==> src/rtl/pipe_stage_skid.sv <==
// Generic valid/ready pipeline stage with a 2-entry skid buffer, registered in_ready and flush.
// Define PIPE_STAGE_PERF_EN to add saturating stall/flush performance counters.
module pipe_stage_skid #(
  parameter int unsigned WIDTH         = 32,
  parameter bit          CLEAR_ON_KILL = 1'b1,
  parameter int unsigned CNT_W         = 16
) (
  input  logic             clk,
  input  logic             rst,
  input  logic             flush,
  input  logic             in_valid,
  output logic             in_ready,
  input  logic [WIDTH-1:0] in_data,
  output logic             out_valid,
  input  logic             out_ready,
  output logic [WIDTH-1:0] out_data
`ifdef PIPE_STAGE_PERF_EN
  ,
  output logic [CNT_W-1:0] perf_stall_cnt,
  output logic [CNT_W-1:0] perf_flush_cnt
`endif
);

  // Encoding is {main_valid, skid_valid}; 2'b01 is unreachable.
  typedef enum logic [1:0] {
    EMPTY = 2'b00,
    ONE   = 2'b10,
    FULL  = 2'b11
  } state_e;

  state_e           state_q, state_d;
  logic [WIDTH-1:0] main_data_q, main_data_d;
  logic [WIDTH-1:0] skid_data_q, skid_data_d;
  logic             acc, pop;

  if (WIDTH < 1) begin : g_bad_width
    $error("pipe_stage_skid: WIDTH must be >= 1");
  end

  assign out_valid = state_q[1];
  assign in_ready  = ~state_q[0];
  assign out_data  = main_data_q;

  assign acc = in_valid & in_ready;
  assign pop = out_valid & out_ready;

  // NOTE: every variable gets its hold value first, so no path through this block infers a latch.
  always_comb begin
    state_d     = state_q;
    main_data_d = main_data_q;
    skid_data_d = skid_data_q;
    if (flush) begin
      state_d = EMPTY;
      if (CLEAR_ON_KILL) begin
        main_data_d = '0;
        skid_data_d = '0;
      end
    end else begin
      case (state_q)
        EMPTY: begin
          if (acc) begin
            state_d     = ONE;
            main_data_d = in_data;
          end
        end
        ONE: begin
          if (acc && pop) begin
            main_data_d = in_data;
          end else if (acc) begin
            state_d     = FULL;
            skid_data_d = in_data;
          end else if (pop) begin
            state_d = EMPTY;
            if (CLEAR_ON_KILL) main_data_d = '0;
          end
        end
        FULL: begin
          // in_ready is low here, so only a pop can move the stage.
          if (pop) begin
            state_d     = ONE;
            main_data_d = skid_data_q;
            if (CLEAR_ON_KILL) skid_data_d = '0;
          end
        end
        default: state_d = EMPTY;
      endcase
    end
  end

  // NOTE: state is updated only with non-blocking assignments so every flop samples pre-edge values.
  // NOTE: payload registers are reset too, so out_data reads 0 straight out of reset.
  always_ff @(posedge clk or posedge rst) begin
    if (rst) begin
      state_q     <= EMPTY;
      main_data_q <= '0;
      skid_data_q <= '0;
    end else begin
      state_q     <= state_d;
      main_data_q <= main_data_d;
      skid_data_q <= skid_data_d;
    end
  end

`ifdef PIPE_STAGE_PERF_EN
  logic [CNT_W-1:0] stall_cnt_q, flush_cnt_q;
  logic             stall_hit, flush_hit;

  if (CNT_W < 1) begin : g_bad_cnt_w
    $error("pipe_stage_skid: CNT_W must be >= 1");
  end

  assign stall_hit = out_valid & ~out_ready;
  assign flush_hit = flush & (state_q != EMPTY);

  always_ff @(posedge clk or posedge rst) begin
    if (rst) begin
      stall_cnt_q <= '0;
      flush_cnt_q <= '0;
    end else begin
      if (stall_hit && (stall_cnt_q != '1)) stall_cnt_q <= stall_cnt_q + CNT_W'(1);
      if (flush_hit && (flush_cnt_q != '1)) flush_cnt_q <= flush_cnt_q + CNT_W'(1);
    end
  end

  assign perf_stall_cnt = stall_cnt_q;
  assign perf_flush_cnt = flush_cnt_q;
`else
  // Counters are absent; the width parameter is still range-checked for portable configs.
  if (CNT_W < 1) begin : g_bad_cnt_w
    $error("pipe_stage_skid: CNT_W must be >= 1");
  end
`endif

endmodule
==> config.mk <==
export PLATFORM = ihp-sg13g2
export DESIGN_NAME = pipe_stage_skid
export DESIGN_NICKNAME = d
export VERILOG_FILES = /design/src/rtl/pipe_stage_skid.sv
export SDC_FILE = /design/constraint.sdc
export NUM_CORES = 1
export LEC_CHECK = 0
export BUFFER_PORTS_ARGS = -buffer_cell sg13g2_buf_1
export CORE_MARGIN = 20
export CORE_UTILIZATION = 45
export DETAILED_ROUTE_END_ITERATION = 8
export HOLD_SLACK_MARGIN = 0.15
export PLACE_DENSITY = 0.71
export SLEW_MARGIN = 20
export SYNTH_ARGS = -nofsm -noshare
export SYNTH_HDL_FRONTEND = slang
export SYNTH_SLANG_ARGS = --single-unit
==> constraint.sdc <==
create_clock -name clk -period 4 [get_ports clk]
set_clock_uncertainty 0.15 [all_clocks]
set_input_delay 0.4 -clock clk [delete_from_list [all_inputs] [get_ports clk]]
set_output_delay 0.4 -clock clk [all_outputs]
set_load 0.1 [all_outputs]
Word-level counts from Yosys, hierarchy flattened
Cells that the tools add are included.
{"block": "totals", "elab_cells": 39, "reg_bits": 66, "in_bits": 37, "output_inout_bits": 34}
{"block": "op_classes", "muxes": 17, "eq_ne": 9, "bitwise_logic": 3, "n_reduce_logical": 7}
{"op": "$mux 32", "count": 8}
{"op": "$pmux 32 s3", "count": 1}
{"op": "$pmux 32 s2", "count": 1}
{"op": "$mux 2", "count": 6}
{"op": "$ne 3x3->1 const B", "count": 4}
{"op": "$ne 4x4->1 const B", "count": 3}
{"op": "$reduce_and 4->1", "count": 2}
{"op": "$pmux 2 s3", "count": 1}
{"op": "$reduce_and 5->1", "count": 1}
{"op": "$eq 2x2->1 const B", "count": 2}
{"op": "$reduce_bool 4->1", "count": 1}
{"op": "$reduce_bool 3->1", "count": 1}
{"op": "$and 1x1->1", "count": 2}
{"op": "$logic_not 2->1", "count": 1}
{"op": "$logic_and 1x1->1", "count": 1}
{"op": "$not 1->1", "count": 1}

Longest topological paths before layout
Gate-level depths: netlist (run 1).
{"block": "depth", "ltp_word": 6, "mapped_depth": 6, "ltp_nobuf": 4}

Worst setup path after synthesis (run 1)
OpenSTA, ideal clock, no wires.
{"block": "synth_timing", "kind": "register -> register", "start": "reg state_q[1]", "end": "reg skid_data_q[0]", "required_ps": 3733, "stages_incl_launch_ff": 6, "synth_period_minus_slack_ps": 1487, "path_buffers": 1, "setup_slack_ps": 2513, "arrival_time_ps": 1220, "setup_ps": 117, "path_cell_list": "dfrbpq_1 > inv_2 > nor4_2 > buf_8 > and2_1 > a21o_1"}
{"block": "synth_between", "elab_chain_cells": 4, "elab_cells_between_ends": 11, "classes_between": "eq/ne: 5; mux: 2; bitwise: 1; reduce/logical: 3"}
{"element": "from (decl)", "line_no": "31", "text": "state_e state_q, state_d;"}
{"element": "from (signal assigned)", "line_no": "98", "text": "state_q <= state_d;"}
{"element": "$and 1x1->1", "line_no": "45", "text": "assign pop = out_valid & out_ready;"}
{"element": "$logic_and 1x1->1", "line_no": "67", "text": "if (acc && pop) begin"}
{"element": "$ne 3x3->1 (no source line)"}
{"element": "$reduce_and 4->1 (no source line)"}
{"element": "to (signal assigned)", "line_no": "100", "text": "skid_data_q <= skid_data_d;"}
{"element": "to (decl)", "line_no": "33", "text": "logic [WIDTH-1:0] skid_data_q, skid_data_d;"}
Several ways; a longest one is shown, not always the timed one.
A chain may end at the register's enable or synchronous reset.

Final worst setup path (run 1)
{"block": "layout_timing", "start": "in out_ready", "end": "reg main_data_q[11], in the netlist out_data[11]"}
{"block": "layout_between", "elab_chain_cells": 5, "elab_cells_between_ends": 9, "classes_between": "eq/ne: 3; mux: 3; bitwise: 1; reduce/logical: 2"}
{"element": "from (decl)", "line_no": "15", "text": "input logic out_ready,"}
{"element": "$and 1x1->1 *", "line_no": "45"}
{"element": "$logic_and 1x1->1", "line_no": "67"}
{"element": "$mux 32", "line_no": "67"}
{"element": "$pmux 32 s3", "line_no": "59", "text": "case (state_q)"}
{"element": "$mux 32", "line_no": "52", "text": "if (flush) begin"}
{"element": "to (signal assigned)", "line_no": "99", "text": "main_data_q <= main_data_d;"}
{"element": "to (decl)", "line_no": "32", "text": "logic [WIDTH-1:0] main_data_q, main_data_d;"}
Mark *: on every way between the ends. The rest lies on a longest branch, timed or not.

==> results of run 1 <==
==> Yosys cell counts <==
cell	count
and2_1	32
nand2b_1	1
nand2_1	33
buf_1	11
o21ai_1	33
nor2_1	2
dfrbpq_1	66
inv_2	1
a21o_1	35
a21oi_2	1
a21oi_1	2
nor4_2	1
nand2b_2	1
nor4_1	1
a22oi_1	32
nor2b_2	1
inv_1	2
buf_8	3
or2_1	1
buf_2	6
==> logic make-up after synthesis <==
| family | Yosys count |
|---|---|
| simple gates | 73 |
| compound gates | 103 |
| flops | 66 |
| buf+inv | 23 |
==> power groups by stage <==
stage | logic [W] | clock network (W) | registers, W
global placement | 0.000184 | 0 | 0.000956
global route | 0.000241 | 0.000535 | 0.000950
detailed placement | 0.000186 | 0 | 0.000957
finish | 0.000228 | 0.000506 | 0.000948
CTS | 0.000224 | 0.000507 | 0.000948
floorplan | 0.0000477 | 0 | 0.00105
==> worst max-delay path: stages <==
cell	delay [ns]
dlygate4sd3_1	0.36
buf_1	0.13
a21o_1	0.15
a21oi_2	0.12
or2_1	0.17
buf_1	0.19
buf_1	0.24
o21ai_1	0.10
dlygate4sd3_1	0.39
==> sequential cells by signal (all words and copies together) (netlist names) <==
signal	count
out_data	32
skid_data_q	32
state_q	2
==> metrics by stage <==
stage,cell area (sq um),hold WS [ns],worst slack (ns)
floorplan,5204,0.1423,2.088
global placement,5753,0.1207,2.282
detailed placement,5753,0.1248,2.241
CTS,7005,0.1503,1.857
global route,7087,0.1531,1.734
finish,7087,0.1436,1.819
==> worst paths after layout <==
check	start	end	slack [ns]
min in group asynchronous	rst	skid_data_q[26]	0.21
worst min register to register	out_data[17]	out_data[17]	0.14
max in group asynchronous	rst	out_data[26]	2.74
worst min-delay path	out_data[17]	out_data[17]	0.14
worst max register to register	state_q[0]	out_data[11]	2.17
worst max-delay path	out_ready	out_data[11]	1.82
==> per-layer routing <==
| metal | vias up | global-route usage, % |
|---|---|---|
| Metal2 | 1153 | 18.27 |
| Metal1 | 1314 | - |
| Metal5 | - | 0 |
| Metal3 | 45 | 11.59 |
| Metal4 | 2 | 0 |
==> final cells by class <==
type | instances | area [sq um] | area share, %
multi-input cells | 176 | 1747 | 24.65
clock inverters | 14 | 76.20 | 1.075
repair buffers | 157 | 1620 | 22.86
inverters | 3 | 18.14 | 0.2560
clock buffers | 17 | 391.9 | 5.530
flip-flops and latches | 66 | 3233 | 45.62
==> results.py, run 1 <==
metrics = {
    "run_status": {
        "status": "finished with violations",
        "violations": "max-fanout violations",
    },
    "worst_hold_path": {
        "hp-class": "reg2reg",
        "hold_depth": 2,
    },
    "yosys": {
        "synth_xor_area_share_pct": 0,
        "synth_comb_area_leader": "compound AO/OA/AOI/OAI gates",
        "syn_inst": 265,
        "synth-simple-area-share_pct": 11.96,
        "synth_top_cell_area_share_pct": 62.15,
        "synthMuxAreaShare_pct": 0,
        "avgSynthCellArea_sq_um": 19.64,
        "synth.distinct_cells": 20,
        "syn-num-nets": 302,
        "ys_seq_area_share_pct": 62.15,
        "ys_ff_latch": 66,
        "synth_area_sq_um": 5204,
        "synth_warnings": 1,
        "ys_top_cells_by_area": "dfrbpq_1 (62%), a21o_1 (8.5%), a22oi_1 (6.7%)",
        "synth_compound_area_share_pct": 21.60,
        "synth_area_leader_cell": "dfrbpq_1",
    },
    "grt": {
        "antenna_found_initial": 0,
        "grt_overflow": 0,
        "grtUsageTotal_pct": 7.263,
        "grt_pass1_vias": 2668,
        "grt_pass1_wl_um": 17520,
        "grt_max_degree": 17,
    },
    "drt": {
        "wl_metal3_um": 5046,
        "wl_per_cell_um": 26.12,
        "ant_nets": 0,
        "vias_per_cell": 5.806,
        "highest_layer": "Metal5",
        "drc": 0,
        "first_pass_iters": 4,
        "metal4_length_um": 154,
        "drtIter0Drc": 146,
        "wirelength_metal2_um": 6092,
        "vias": 2514,
        "wl_um": 11310,
    },
    "setup_path": {
        "crit_fanout": 8,
        "required_ns": 4.06,
        "setup.worst_path.class": "in2reg",
        "reg2reg_depth": 7,
        "end_kind": "flip-flop",
        "start_kind": "input port",
        "worstPathArrival_ns": 2.24,
    },
    "clock_tree": {
        "clkTransAtPathRegs_ns": 0.03,
        "cts_resized": 0,
        "holdBufCountCts": 48,
        "cts_tree": "done",
        "clk_latency_ns": 0.33,
        "cts.sinks": 66,
        "cts_buffer_depth": 2,
        "htreeDepth": 4,
        "post-cts-setup-buffer-count": 0,
        "cts_root_buf": "buf_4",
        "cts_buffers": 17,
    },
    "flow_run": {
        "maxCapViolations": 0,
    },
    "power": {
        "switching_share_pct": 21.57,
        "irDropWorstVdd_mv": 2.700,
        "clkPwrFrac_pct": 30.1,
        "p_sw_w": 0.0003628,
        "fin_total_pwr_w": 0.001682,
        "p_leak_nw": 288.8,
        "p_int_w": 0.001319,
        "p_per_area_nw_per_um2": 237.4,
        "combPwrFrac_pct": 13.6,
        "seqPwrFrac_pct": 56.4,
    },
    "timing": {
        "finalSetupTns_ns": 0,
        "setup_viol": 0,
        "clock.fmax_mhz": 458.4,
        "fin_crit_ns": 2.181,
        "tightest_slew_ns": 0.4526,
        "drv_fanout": 1,
        "timing.slew.headroom_pct": 81.95,
        "slew_viol_final": 0,
        "grt_setup_unrepaired": "false",
        "min_period_over_period_pct": 54.54,
        "hold_viol_final": 0,
    },
    "layout": {
        "final_cell_mix": "buf_1 (104), dfrbpq_1 (66), dlygate4sd3_1 (53)",
        "mostFrequentLayoutCell": "buf_1",
        "n_fill_cell": 550,
        "n_antenna_cell": 0,
        "stdcell_count": 433,
        "drive_gt1_share_pct": 5.081,
        "area_growth_pct": 36.19,
        "post-route-util_pct": 64.87,
        "fin_nets": 458,
    },
    "die": {
        "dieArea_sq_um": 21770,
        "die_w_um": 147.5,
        "row_count": 27,
        "initial_core_util_pct": 47.63,
        "core-area_sq_um": 10920,
        "die_h_um": 147.5,
        "tap_cells": 0,
        "ios": 71,
    },
    "place": {
        "dp_cells": 349,
        "gp_congestion": 0.5052,
        "io_buffers": 70,
        "place_hpwl_um": 8055,
    },
}
No activity file was read; power rests on OpenSTA's default activity.
==> inputs of run 2 (changes only) <==
Settings changed: PLACE_DENSITY 0.71 to 0.74.
Clock period 4 ns to 1.97 ns, I/O delays scaled along.
==> results.py, run 2 (synthesized netlist as in run 1, its figures left out) <==
metrics = {
    "die": {
        "initial_core_util_pct": 47.63,
        "die_w_um": 147.5,
        "ios": 71,
        "dieArea_sq_um": 21770,
        "die_h_um": 147.5,
        "tap_cells": 0,
        "core-area_sq_um": 10920,
        "row_count": 27,
    },
    "timing": {
        "slew_viol_final": 0,
        "setup_viol": 0,
        "grt_setup_unrepaired": "false",
        "min_period_over_period_pct": 93.93,
        "drv_fanout": 1,
        "tightest_slew_ns": 0.4371,
        "fin_crit_ns": 1.850,
        "hold_viol_final": 0,
        "clock.fmax_mhz": 540.4,
        "finalSetupTns_ns": 0,
        "timing.slew.headroom_pct": 82.57,
    },
    "power": {
        "irDropWorstVdd_mv": 5.142,
        "p_per_area_nw_per_um2": 468.1,
        "p_sw_w": 0.0007284,
        "seqPwrFrac_pct": 56.3,
        "combPwrFrac_pct": 13.9,
        "clkPwrFrac_pct": 29.8,
        "p_int_w": 0.002690,
        "p_leak_nw": 286.2,
        "switching_share_pct": 21.30,
    },
    "drt": {
        "wl_per_cell_um": 24.84,
        "vias_per_cell": 5.773,
        "metal4_length_um": 280,
        "highest_layer": "Metal4",
        "first_pass_iters": 4,
        "ant_nets": 0,
        "vias": 2592,
        "drc": 0,
        "wl_um": 11150,
        "drtIter0Drc": 131,
        "wl_metal3_um": 4899,
        "wirelength_metal2_um": 5973,
    },
    "layout": {
        "stdcell_count": 449,
        "drive_gt1_share_pct": 6.013,
        "n_antenna_cell": 0,
        "area_growth_pct": 40.38,
        "final-seq-area_sq_um": 3233,
        "final_area_sq_um": 7305,
        "mostFrequentLayoutCell": "buf_1",
        "multi_input_area_sq_um": 1755,
        "post-route-util_pct": 66.87,
        "fin_nets": 474,
        "n_fill_cell": 504,
        "final_cell_mix": "buf_1 (108), dfrbpq_1 (66), dlygate4sd3_1 (63)",
    },
    "setup_path": {
        "start_kind": "input port",
        "r2r-start": "state_q[0]",
        "end_kind": "flip-flop",
        "reg2reg_depth": 7,
        "setup.worst_path.class": "in2reg",
        "r2r_end": "out_data[20]",
        "ff2ff_setup_slack_ns": 0.23,
        "cp-startpoint": "in_valid",
        "required_ns": 2.03,
        "worstPathArrival_ns": 1.91,
        "crit_fanout": 8,
    },
    "clock_tree": {
        "cts.sinks": 66,
        "cts_tree": "done",
        "clk_latency_ns": 0.33,
        "htreeDepth": 4,
        "post-cts-setup-buffer-count": 0,
        "clkTransAtPathRegs_ns": 0.03,
        "cts_root_buf": "buf_4",
        "cts_buffer_depth": 2,
        "cts_buffers": 17,
    },
    "worst_hold_path": {
        "hp-start": "out_data[25]",
        "hp-class": "reg2reg",
        "holdPathEnd": "out_data[25]",
        "hold_depth": 2,
    },
    "grt": {
        "grt_max_degree": 17,
        "grt_pass1_vias": 2670,
        "grtUsageTotal_pct": 7.171,
        "antenna_found_initial": 0,
        "grt_pass1_wl_um": 17230,
        "grt_overflow": 0,
    },
    "run_status": {
        "violations": "max-fanout violations",
        "status": "finished with violations",
    },
    "place": {
        "dpl_cell_area_sq_um": 5799,
        "io_buffers": 70,
        "place_hpwl_um": 7995,
        "dp_cells": 355,
        "gp_congestion": 0.5096,
    },
    "flow_run": {
        "maxCapViolations": 0,
    },
}
run 2: critical path: stages:
cell	delay, ns
dlygate4sd3_1	0.35
buf_1	0.11
nor2b_2	0.16
a21oi_2	0.12
or2_2	0.21
buf_2	0.13
buf_1	0.14
o21ai_1	0.12
dlygate4sd3_1	0.38
run 2: through the flow:
| step | power [W] | hold WS, ns | worst slack, ns |
|---|---|---|---|
| final | 0.003419 | 0.1489 | 0.1196 |
| after global routing | 0.003525 | 0.1657 | 0.02651 |
| after CTS | 0.003432 | 0.1506 | 0.09314 |
| after detailed placement | 0.002323 | 0.1246 | 0.4546 |
| after global placement | 0.002318 | 0.1206 | 0.5104 |
| after floorplan | 0.002231 | 0.09972 | 0.2608 |
run 2: worst max path at each step:
stage                           end  cells after the start  slack, ns
global placement    skid_data_q[13]                      6       0.51
finish                 out_data[26]                      9       0.12
floorplan               out_data[0]                      1       0.26
CTS                    out_data[10]                      9       0.09
global route           out_data[26]                      9       0.03
detailed placement     out_data[10]                      7       0.45
run 2: area by class of cell:
class	instances	share of cell area, %
clock inverters	14	1.043
multi-input cells	176	24.02
repair buffers	173	25.06
inverters	3	0.2484
flip-flops and latches	66	44.26
clock buffers	17	5.365
run 2: timing repair:
action | 4_1_cts | 5_1_grt
gates resized for setup | 0 | 4
hold buffers | 63 | 0
hold endpoints to repair | 68 | 0
endpoints found under the setup margin | 0 | 12
run 2: routing by layer:
layer	vias to the layer above	track usage [%]
Metal1	1343	-
Metal2	1199	18.39
Metal3	50	11.17
Metal4	0	0
Metal5	-	0
run 2: power groups by stage:
| stage | clock [W] | combinational (W) | sequential (W) |
|---|---|---|---|
| floorplan | 0 | 0.0000969 | 0.00213 |
| global placement | 0 | 0.000377 | 0.00194 |
| detailed placement | 0 | 0.000379 | 0.00194 |
| CTS | 0.00103 | 0.000473 | 0.00193 |
| global route | 0.00109 | 0.000502 | 0.00193 |
| finish | 0.00102 | 0.000475 | 0.00193 |
==> inputs of run 3 (changes only) <==
Settings changed: BUFFER_PORTS_ARGS -buffer_cell sg13g2_buf_1 to -buffer_cell sg13g2_buf_2, HOLD_SLACK_MARGIN 0.15 to default.
==> results.py, run 3 (synthesized netlist as in run 1, its figures left out) <==
metrics = {
    "timing": {
        "tightest_slew_ns": 0.3464,
        "setup_viol": 0,
        "fin_crit_ns": 1.551,
        "timing.slew.headroom_pct": 86.18,
        "min_period_over_period_pct": 78.73,
        "drv_fanout": 1,
        "clock.fmax_mhz": 644.8,
        "slew_viol_final": 0,
        "hold_viol_final": 0,
        "finalSetupTns_ns": 0,
        "grt_setup_unrepaired": "false",
    },
    "place": {
        "place_hpwl_um": 8239,
        "gp_congestion": 0.5137,
        "dpl_cell_area_sq_um": 5928,
        "dp_cells": 355,
        "io_buffers": 70,
    },
    "setup_path": {
        "cpMaxStageDelayCell": "nor2_1",
        "start_kind": "flip-flop",
        "setup.worst_path.class": "reg2reg",
        "ff2ff_setup_slack_ns": 0.42,
        "crit_top_cell": "buf_1",
        "crit_chain": "inv_1, nor2_1, buf_1, buf_1, a22oi_1, o21ai_1",
        "required_ns": 2.01,
        "worstPathArrival_ns": 1.59,
        "end_kind": "flip-flop",
        "slowest_delay_ns": 0.30,
        "crit_fanout": 8,
    },
    "layout": {
        "n_fill_cell": 529,
        "fin_nets": 447,
        "final_area_sq_um": 6984,
        "multi_input_area_sq_um": 1747,
        "stdcell_count": 422,
        "drive_gt1_share_pct": 22.27,
        "mostFrequentLayoutCell": "buf_2",
        "final-seq-area_sq_um": 3233,
        "final_cell_mix": "buf_2 (72), dfrbpq_1 (66), buf_1 (38)",
        "area_growth_pct": 34.21,
        "n_antenna_cell": 0,
    },
    "worst_hold_path": {
        "hp-class": "in2async",
    },
    "drt": {
        "ant_nets": 0,
        "wl_um": 11080,
        "drtIter0Drc": 86,
        "vias_per_cell": 5.834,
        "vias": 2462,
        "first_pass_iters": 4,
        "drc": 0,
        "wl_per_cell_um": 26.26,
    },
    "clock_tree": {
        "clkTransAtPathRegs_ns": 0.03,
        "cts_buffers": 17,
        "htreeDepth": 4,
        "cts_root_buf": "buf_4",
        "cts_buffer_depth": 2,
        "cts.sinks": 66,
        "post-cts-setup-buffer-count": 0,
        "cts_resized": 0,
        "clk_latency_ns": 0.33,
        "cts_tree": "done",
    },
    "die": {
        "die_w_um": 147.5,
        "initial_core_util_pct": 47.63,
        "die_h_um": 147.5,
        "row_count": 27,
        "dieArea_sq_um": 21770,
        "tap_cells": 0,
        "ios": 71,
        "core-area_sq_um": 10920,
    },
    "run_status": {
        "violations": "max-fanout violations",
        "status": "finished with violations",
    },
    "power": {
        "irDropWorstVdd_mv": 7.201,
        "p_per_area_nw_per_um2": 486.4,
        "p_leak_nw": 300.6,
    },
    "flow_run": {
        "maxCapViolations": 0,
    },
    "grt": {
        "grt_overflow": 0,
        "grt_max_degree": 17,
        "grtUsageTotal_pct": 7.120,
        "grt_pass1_wl_um": 17330,
        "antenna_found_initial": 0,
        "grt_pass1_vias": 2706,
    },
}
run 3: cell count changes in the layout (fill, tap and decap cells not counted), sizes merged:
cell / delta
dlygate4sd3: -27
run 3: metrics by stage:
stage	power, W	setup slack, ns	hold slack (ns)	utilization, %
after floorplan	0.002231	0.2608	0.09972	-
after global placement	0.002339	0.5036	0.1216	54.26
after detailed placement	0.002345	0.4749	0.1248	54.26
after CTS	0.003413	0.4594	0.03238	63.93
after global routing	0.003493	0.3283	0.03927	63.93
final	0.003397	0.4190	0.03366	63.93
run 3: path summary, 6_finish.rpt:
| check | startpoint | endpoint | cells after the start |
|---|---|---|---|
| worst max-delay path | state_q[0] | out_data[17] | 6 |
| worst min-delay path | rst | skid_data_q[10] | 2 |
| worst max register to register | state_q[0] | out_data[17] | 6 |
| max in group asynchronous | rst | out_data[30] | 4 |
| worst min register to register | out_data[22] | out_data[22] | 2 |
| min in group clk | in_valid | skid_data_q[31] | 5 |
run 3: final cells by class:
| type | instances | share of cell area (%) |
|---|---|---|
| clock buffers | 17 | 5.612 |
| clock inverters | 14 | 1.091 |
| inverters | 3 | 0.2598 |
| multi-input cells | 176 | 25.02 |
| flip-flops and latches | 66 | 46.30 |
| repair buffers | 146 | 21.72 |
run 3: where the power goes:
group | switching, W | internal, W | total (W)
registers | 0.0000246 | 0.00190 | 0.00193
clock network | 0.000393 | 0.000632 | 0.00103
logic | 0.000315 | 0.000130 | 0.000445
run 3: metal layers:
| layer | GRT usage [%] | vias up | routed length (um) |
|---|---|---|---|
| Metal1 | - | 1292 | - |
| Metal5 | 0 | - | 0 |
| Metal4 | 0 | 0 | 69 |
| Metal2 | 17.56 | 1145 | 6063 |
| Metal3 | 11.62 | 25 | 4948 |
run 3: repair_timing:
item,4_1_cts,5_1_grt
setup endpoints to repair,0,0
hold buffers,36,0
endpoints found under the hold margin,66,0
run 3: critical path: cells and delay by family (launching register included):
| kind | cells | cell delay [ns] |
|---|---|---|
| AO/OA/AOI/OAI | 2 | 0.23 |
| buffers and inverters | 3 | 0.48 |
| flip-flops | 1 | 0.24 |
| AND/OR/NAND/NOR | 1 | 0.30 |
